===== config.mk =====
export PLATFORM = ihp-sg13g2
export DESIGN_NAME = nco_rx_monitor
export DESIGN_NICKNAME = d
export VERILOG_FILES = /design/src/rtl/nco_rx_monitor.sv
export SDC_FILE = /design/constraint.sdc
export NUM_CORES = 1
export LEC_CHECK = 0
export ABC_AREA = 1
export BUFFER_PORTS_ARGS = -buffer_cell sg13g2_buf_2
export CORE_MARGIN = 18
export CORE_UTILIZATION = 52
export DETAILED_ROUTE_END_ITERATION = 16
export PLACE_DENSITY = 0.87
export SLEW_MARGIN = 10
export SYNTH_ARGS = -nofsm -noshare
export SYNTH_HDL_FRONTEND = slang
export SYNTH_SLANG_ARGS = --single-unit

===== constraint.sdc =====
create_clock -name clk -period 2.2 [get_ports clk]
set_input_delay 0.11 -clock clk [delete_from_list [all_inputs] [get_ports clk]]
set_output_delay 0.11 -clock clk [all_outputs]
set_load 0.03 [all_outputs]

===== src/rtl/nco_rx_monitor.sv =====
// -----------------------------------------------------------------------------
// nco_rx_monitor
//
// Sink for the NCO sample stream. Measures the sine period in samples between
// rising zero crossings. Also captures the sine min/max over each period,
// compares the period against an expected value with a tolerance, and reports
// lock and sticky error/overflow flags.
//
// Handshake: a sample is taken on a rising clk edge when reset_n, clken and
// out_valid are all high (an "accept"). There is no back-pressure. The NCO
// presents a new sample whenever out_valid is high. Nothing but clear_i and
// reset moves on a non-accept edge.
//
// Ports
//   clk, reset_n     clock, synchronous active-low reset
//   clken            clock enable (low: all state holds)
//   out_valid        sample valid from the NCO
//   fsin_i, fcos_i   signed sine / cosine samples (cosine only registered)
//   exp_period_i     expected period in samples, sampled at crossings
//   tol_i            allowed |period - exp_period_i|, sampled at crossings
//   clear_i          clears err_o / ovf_o (a same-cycle set wins)
//   period_o         last measured period
//   period_vld_o     one-cycle pulse when period_o / sin_*_o update
//   sin_max_o/min_o  sine max/min over the last period
//   locked_o         high while in LOCK
//   err_o            sticky: out-of-tolerance period while locked
//   ovf_o            sticky: period counter saturated
//   dbg_state_o      FSM state (0 IDLE, 1 ACQ, 2 LOCK)
//   dbg_cos_o        registered cosine sample, reserved for quadrature checks
// -----------------------------------------------------------------------------
module nco_rx_monitor #(
  parameter int DW       = 14,
  parameter int PER_W    = 16,
  parameter int LOCK_CNT = 4
) (
  input  logic                    clk,
  input  logic                    reset_n,
  input  logic                    clken,
  input  logic                    out_valid,
  input  logic signed [DW-1:0]    fsin_i,
  input  logic signed [DW-1:0]    fcos_i,
  input  logic        [PER_W-1:0] exp_period_i,
  input  logic        [7:0]       tol_i,
  input  logic                    clear_i,
  output logic        [PER_W-1:0] period_o,
  output logic                    period_vld_o,
  output logic signed [DW-1:0]    sin_max_o,
  output logic signed [DW-1:0]    sin_min_o,
  output logic                    locked_o,
  output logic                    err_o,
  output logic                    ovf_o,
  output logic        [1:0]       dbg_state_o,
  output logic signed [DW-1:0]    dbg_cos_o
);

  typedef enum logic [1:0] {
    ST_IDLE = 2'd0,
    ST_ACQ  = 2'd1,
    ST_LOCK = 2'd2
  } state_t;

  localparam int MW = $clog2(LOCK_CNT + 1);
  localparam logic [PER_W-1:0] CNT_MAX  = {PER_W{1'b1}};
  // One below saturation: incrementing from here (or holding at max) saturates.
  localparam logic [PER_W-1:0] CNT_NEAR = {{(PER_W-1){1'b1}}, 1'b0};

  state_t                   state_q;
  logic signed [DW-1:0]     prev_q;
  logic                     prev_ok_q;
  logic        [PER_W-1:0]  cnt_q, cnt_d;
  logic signed [DW-1:0]     run_min_q, run_min_d;
  logic signed [DW-1:0]     run_max_q, run_max_d;
  logic        [MW-1:0]     match_q;
  logic        [PER_W-1:0]  period_q;
  logic                     period_vld_q;
  logic signed [DW-1:0]     sin_max_q, sin_min_q;
  logic                     locked_q, err_q, ovf_q;
  logic signed [DW-1:0]     cos_q;

  logic                     accept;
  logic                     crossing;
  logic                     sat;
  logic        [PER_W:0]    cnt_ext, exp_ext, abs_diff, tol_ext;
  logic                     in_tol;
  logic        [MW-1:0]     match_inc;

  assign accept   = clken & out_valid;
  // prev < 0 and s >= 0 reduces to the two sign bits.
  assign crossing = prev_ok_q & prev_q[DW-1] & ~fsin_i[DW-1];
  assign sat      = ~crossing & (cnt_q >= CNT_NEAR);

  // Distance is taken in PER_W+1 bits so it can never wrap.
  always_comb begin
    cnt_ext   = {1'b0, cnt_q};
    exp_ext   = {1'b0, exp_period_i};
    abs_diff  = (cnt_ext >= exp_ext) ? (cnt_ext - exp_ext) : (exp_ext - cnt_ext);
    tol_ext   = (PER_W+1)'(tol_i);
    in_tol    = (abs_diff <= tol_ext);
    match_inc = match_q + MW'(1);
  end

  always_comb begin
    cnt_d     = cnt_q;
    run_min_d = run_min_q;
    run_max_d = run_max_q;
    if (crossing) begin
      cnt_d     = PER_W'(1);
      run_min_d = fsin_i;
      run_max_d = fsin_i;
    end else begin
      cnt_d     = sat ? CNT_MAX : (cnt_q + PER_W'(1));
      run_min_d = (fsin_i < run_min_q) ? fsin_i : run_min_q;
      run_max_d = (fsin_i > run_max_q) ? fsin_i : run_max_q;
    end
  end

  always_ff @(posedge clk) begin
    if (!reset_n) begin
      state_q      <= ST_IDLE;
      prev_q       <= '0;
      prev_ok_q    <= 1'b0;
      cnt_q        <= '0;
      run_min_q    <= '0;
      run_max_q    <= '0;
      match_q      <= '0;
      period_q     <= '0;
      period_vld_q <= 1'b0;
      sin_max_q    <= '0;
      sin_min_q    <= '0;
      locked_q     <= 1'b0;
      err_q        <= 1'b0;
      ovf_q        <= 1'b0;
      cos_q        <= '0;
    end else begin
      period_vld_q <= 1'b0;
      // Clear first so a set further down in the same cycle takes priority.
      if (clear_i) begin
        err_q <= 1'b0;
        ovf_q <= 1'b0;
      end
      if (accept) begin
        prev_q    <= fsin_i;
        prev_ok_q <= 1'b1;
        cos_q     <= fcos_i;
        cnt_q     <= cnt_d;
        run_min_q <= run_min_d;
        run_max_q <= run_max_d;
        if (crossing) begin
          if (state_q != ST_IDLE) begin
            // Running extremes still exclude the crossing sample here.
            period_q     <= cnt_q;
            sin_max_q    <= run_max_q;
            sin_min_q    <= run_min_q;
            period_vld_q <= 1'b1;
          end
          case (state_q)
            ST_IDLE: state_q <= ST_ACQ;
            ST_ACQ: begin
              if (in_tol) begin
                match_q <= match_inc;
                if (match_inc >= MW'(LOCK_CNT)) begin
                  state_q  <= ST_LOCK;
                  locked_q <= 1'b1;
                end
              end else begin
                match_q <= '0;
              end
            end
            ST_LOCK: begin
              if (!in_tol) begin
                err_q    <= 1'b1;
                locked_q <= 1'b0;
                match_q  <= '0;
                state_q  <= ST_ACQ;
              end
            end
            default: state_q <= ST_IDLE;
          endcase
        end else if (sat) begin
          // No crossing for 2^PER_W-1 samples: the measurement is meaningless.
          ovf_q    <= 1'b1;
          state_q  <= ST_IDLE;
          match_q  <= '0;
          locked_q <= 1'b0;
        end
      end
    end
  end

  assign period_o     = period_q;
  assign period_vld_o = period_vld_q;
  assign sin_max_o    = sin_max_q;
  assign sin_min_o    = sin_min_q;
  assign locked_o     = locked_q;
  assign err_o        = err_q;
  assign ovf_o        = ovf_q;
  assign dbg_state_o  = state_q;
  assign dbg_cos_o    = cos_q;

endmodule


==> summary.md <==
| Metric | Value |
|---|---|
| DRT antenna net count | `0` |
| RSZ-0062 raised after global routing | `true` |
| CTS root buf | `buf_8` |
| Synthesized area | `12800 µm²` |
| Fillers | `1106` |
| Failing checks | `max-fanout violations, negative setup slack` |
| DIE AREA | `roughly 37000 µm²` |
| Largest net degree at the start of global routing | `17` |
| Fin crit share | `111%` |
| # Taps | `0` |
| CTS H-tree depth | `5` |
| TritonCTS clock tree | `built` |
| Final cell count without fillers | `1441` |
| GRT Util Overall | `a little over a tenth` |
| Avg WL per Cell | `21.0 µm` |
| Core box area | `24300 µm²` |
| Setup_tns | `-1.26 ns` |
| Initial antenna violation count | `0` |
| Diodes inserted | `0` |
| Routability Congestion | `0.553` |
| WS Path Type | `register to register` |
| CTS Buf Count | `49` |
| Status | `finished with violations` |
| Final Hold Vio Count | `0` |
| Critical path's most frequent cell | `nand2_2` |
| Rows | `41` |
| Worst EP arrival | `around 2.7 ns` |
| # IOs | `about 120` |
| Net count, final | `1485` |
| Mapped Avg Cell Area | `13.0 µm²` |
| CP required | `about 2.5 ns` |
| Worst hold path class | `input pin to register` |
| Max-cap violations | `0` |
| Longest Clk Path Bufs | `3` |
| Remaining Overflow, GRT | `0` |
| Most frequent cells in the layout | `inv_1, buf_1, a21oi_1` |
| Clock skew | `0.00834 ns` |
| Critical Path End Type | `register` |
| DR iter-0 viols | `598` |
| Synth unique cells | `30` |
| Area growth from synthesis to layout | `40.1%` |
| CP max-delay cell | `dfrbpq_1` |
| Final setup violation count | `7` |
| Most common cell after layout, fill and taps aside | `inv_1` |
| Power Dens Cells | `355 nW/µm²` |
| Die Y | `193 µm` |
| Worst-skew pair later-pin latency | `between 0.3 and 0.4 ns` |
| CP bufs+invs | `5` |
| HPWL Detailed | `22300 µm` |
| Routed vias/inst | `between 5 and 6` |
| Max-fanout violation count | `1` |
| Critical path peak fanout | `6` |
| Ys flop type | `dfrbpq_1` |
| DRC viols | `0` |
| Sequential area share after synthesis | `43.3%` |
| Max Clock Freq | `~0.4 GHz` |
| Startpoint Class | `register` |
| Delay-heaviest family, CP | `simple AND/OR/NAND/NOR gates` |
| Initial core utilization | `approximately 53%` |
| Drt pass-1 iters | `5` |
| Routed via count | `between 7000 and 8000` |
| Min Clock Period, post-route | `2.43 ns` |
| Fin. max-slew vios | `0` |
| Dpl cell area | `15500 µm²` |
| YS warnings | `1` |
| Worst rel slew slack | `82.0%` |
| Port bufs | `120` |
| CTS sink cnt | `113` |
| Worst VDD drop | `~5000 µV` |
| Crit-path max cell delay | `0.22 ns` |
| Fin area | `17900 µm²` |
| First-pass GRT wire length | `47400 µm` |
| Final setup margin | `-0.232 ns` |
| Final Routed Wirelength | `30200 µm` |
| Synth Register Bits | `113` |
| Clock transition at path regs | `approximately 0.030 ns` |
| Fraction of layout cells with a size suffix above 1 | `approximately 18%` |
| Placed insts | `1328` |
| Vias in the first global route | `7575` |
| Finished Core Util | `~74%` |
| Leakage | `524 nW` |
| Die X-Extent | `193 µm` |
| Synthesized instance count | `980` |
| Least-Margin Pin Slew | `0.451 ns` |
[registers in the layout (all words and copies together), names as in the netlist, 2 cells and up]
register,flops
cnt_q,16
dbg_state_o,2
run_max_q,14
period_o,16
sin_min_o,14
match_q,3
sin_max_o,14
dbg_cos_o,14
run_min_q,14
[layout make-up]
| class | instances | area [µm²] | share of cell area, % |
|---|---|---|---|
| multi-input combinational | 639 | 5910 | 33.0 |
| inverter | 183 | 1030 | 5.78 |
| tie | 113 | 820 | 4.58 |
| sequential | 113 | 5540 | 30.9 |
| timing repair buffer | 329 | 3010 | 16.8 |
| clock buffer | 49 | 1500 | 8.40 |
| clock inverter | 15 | 81.6 | 0.456 |
[cell usage after synthesis, types with 3 or more instances]
| cell type | count | share of area, % |
|---|---|---|
| inv_1 | 173 | 7.4 |
| a21oi_1 | 152 | 11 |
| o21ai_1 | 134 | 9.5 |
| dfrbpq_1 | 113 | 43 |
| nand2_1 | 102 | 5.8 |
| nor2_1 | 68 | 3.9 |
| nand3_1 | 44 | 3.1 |
| buf_1 | 38 | 2.2 |
| nand2_2 | 20 | 1.7 |
| a22oi_1 | 19 | 1.6 |
| nor2b_1 | 16 | 1.1 |
| nor2_2 | 14 | 1.2 |
| nand2b_1 | 13 | 0.92 |
| xnor2_1 | 13 | 1.5 |
| inv_2 | 8 | 0.45 |
| a221oi_1 | 6 | 0.68 |
| buf_8 | 6 | 1.1 |
| nand4_1 | 6 | 0.51 |
| nor3_1 | 5 | 0.36 |
| nor4_1 | 5 | 0.43 |
| a21o_1 | 4 | 0.40 |
| xor2_1 | 4 | 0.45 |
| and2_1 | 3 | 0.21 |
| nor2b_2 | 3 | 0.30 |
[repair_timing]
item | in CTS | in global routing
hold endpoints to repair | 45 | 0
setup endpoints to repair | 7 | 8
resized for setup | 17 | 23
setup buffers | 15 | 6
pin swaps | 14 | 23
hold buffers | 30 | 0
[per-stage QoR]
step,hold slack (ns),setup slack [ns],power (W)
after CTS,0.0907,-0.101,0.00636
final,0.0883,-0.232,0.00636
after floorplan,0.222,-0.00749,0.00315
after global routing,0.114,-0.436,0.00656
after detailed placement,0.279,-0.220,0.00330
after global placement,0.274,-0.0576,0.00328
[power breakdown]
| group | switching, W | internal [W] | total, W |
|---|---|---|---|
| clock network | 0.000854 | 0.00217 | 0.00303 |
| registers | 0.0000280 | 0.00285 | 0.00288 |
| logic | 0.000276 | 0.000181 | 0.000457 |
[worst paths after layout]
check             slack (ns)      endpoint  cells past startpoint          from
setup / recovery       -0.23    match_q[1]                     28      cnt_q[6]
setup reg to reg       -0.23    match_q[1]                     28      cnt_q[6]
hold / removal          0.09     prev_ok_q                      3     out_valid
hold reg to reg         0.28  sin_max_o[9]                      2  sin_max_o[9]
[worst register-to-register path, delay by kind of cell, from the launching register on]
kind / cells / stage delay (ns)
xor+xnor: 1 / 0.07
buf+inv: 5 / 0.41
flops: 1 / 0.22
simple gates: 19 / 1.34
compound gates: 3 / 0.27
[routing by layer]
metal   global-route usage, %  wire length, µm  vias up
Metal5                      0                5        -
Metal4                  0.445             1700        2
Metal3                   16.6            12700      288
Metal2                   27.9            15900     3437
Metal1                      -                -     4089
[cell families (layout without fill, tap and decap cells)]
logic type      after synthesis  in the layout  synth area share, %
compound gates              317            317                 23.2
simple gates                305            305                 20.2
buf+inv                     227            576                 11.3
flops                       113            113                 43.3
xor+xnor                     17             17                 1.93
other cells                   1            113               0.0568
No activity file was read; power rests on OpenSTA's default activity.
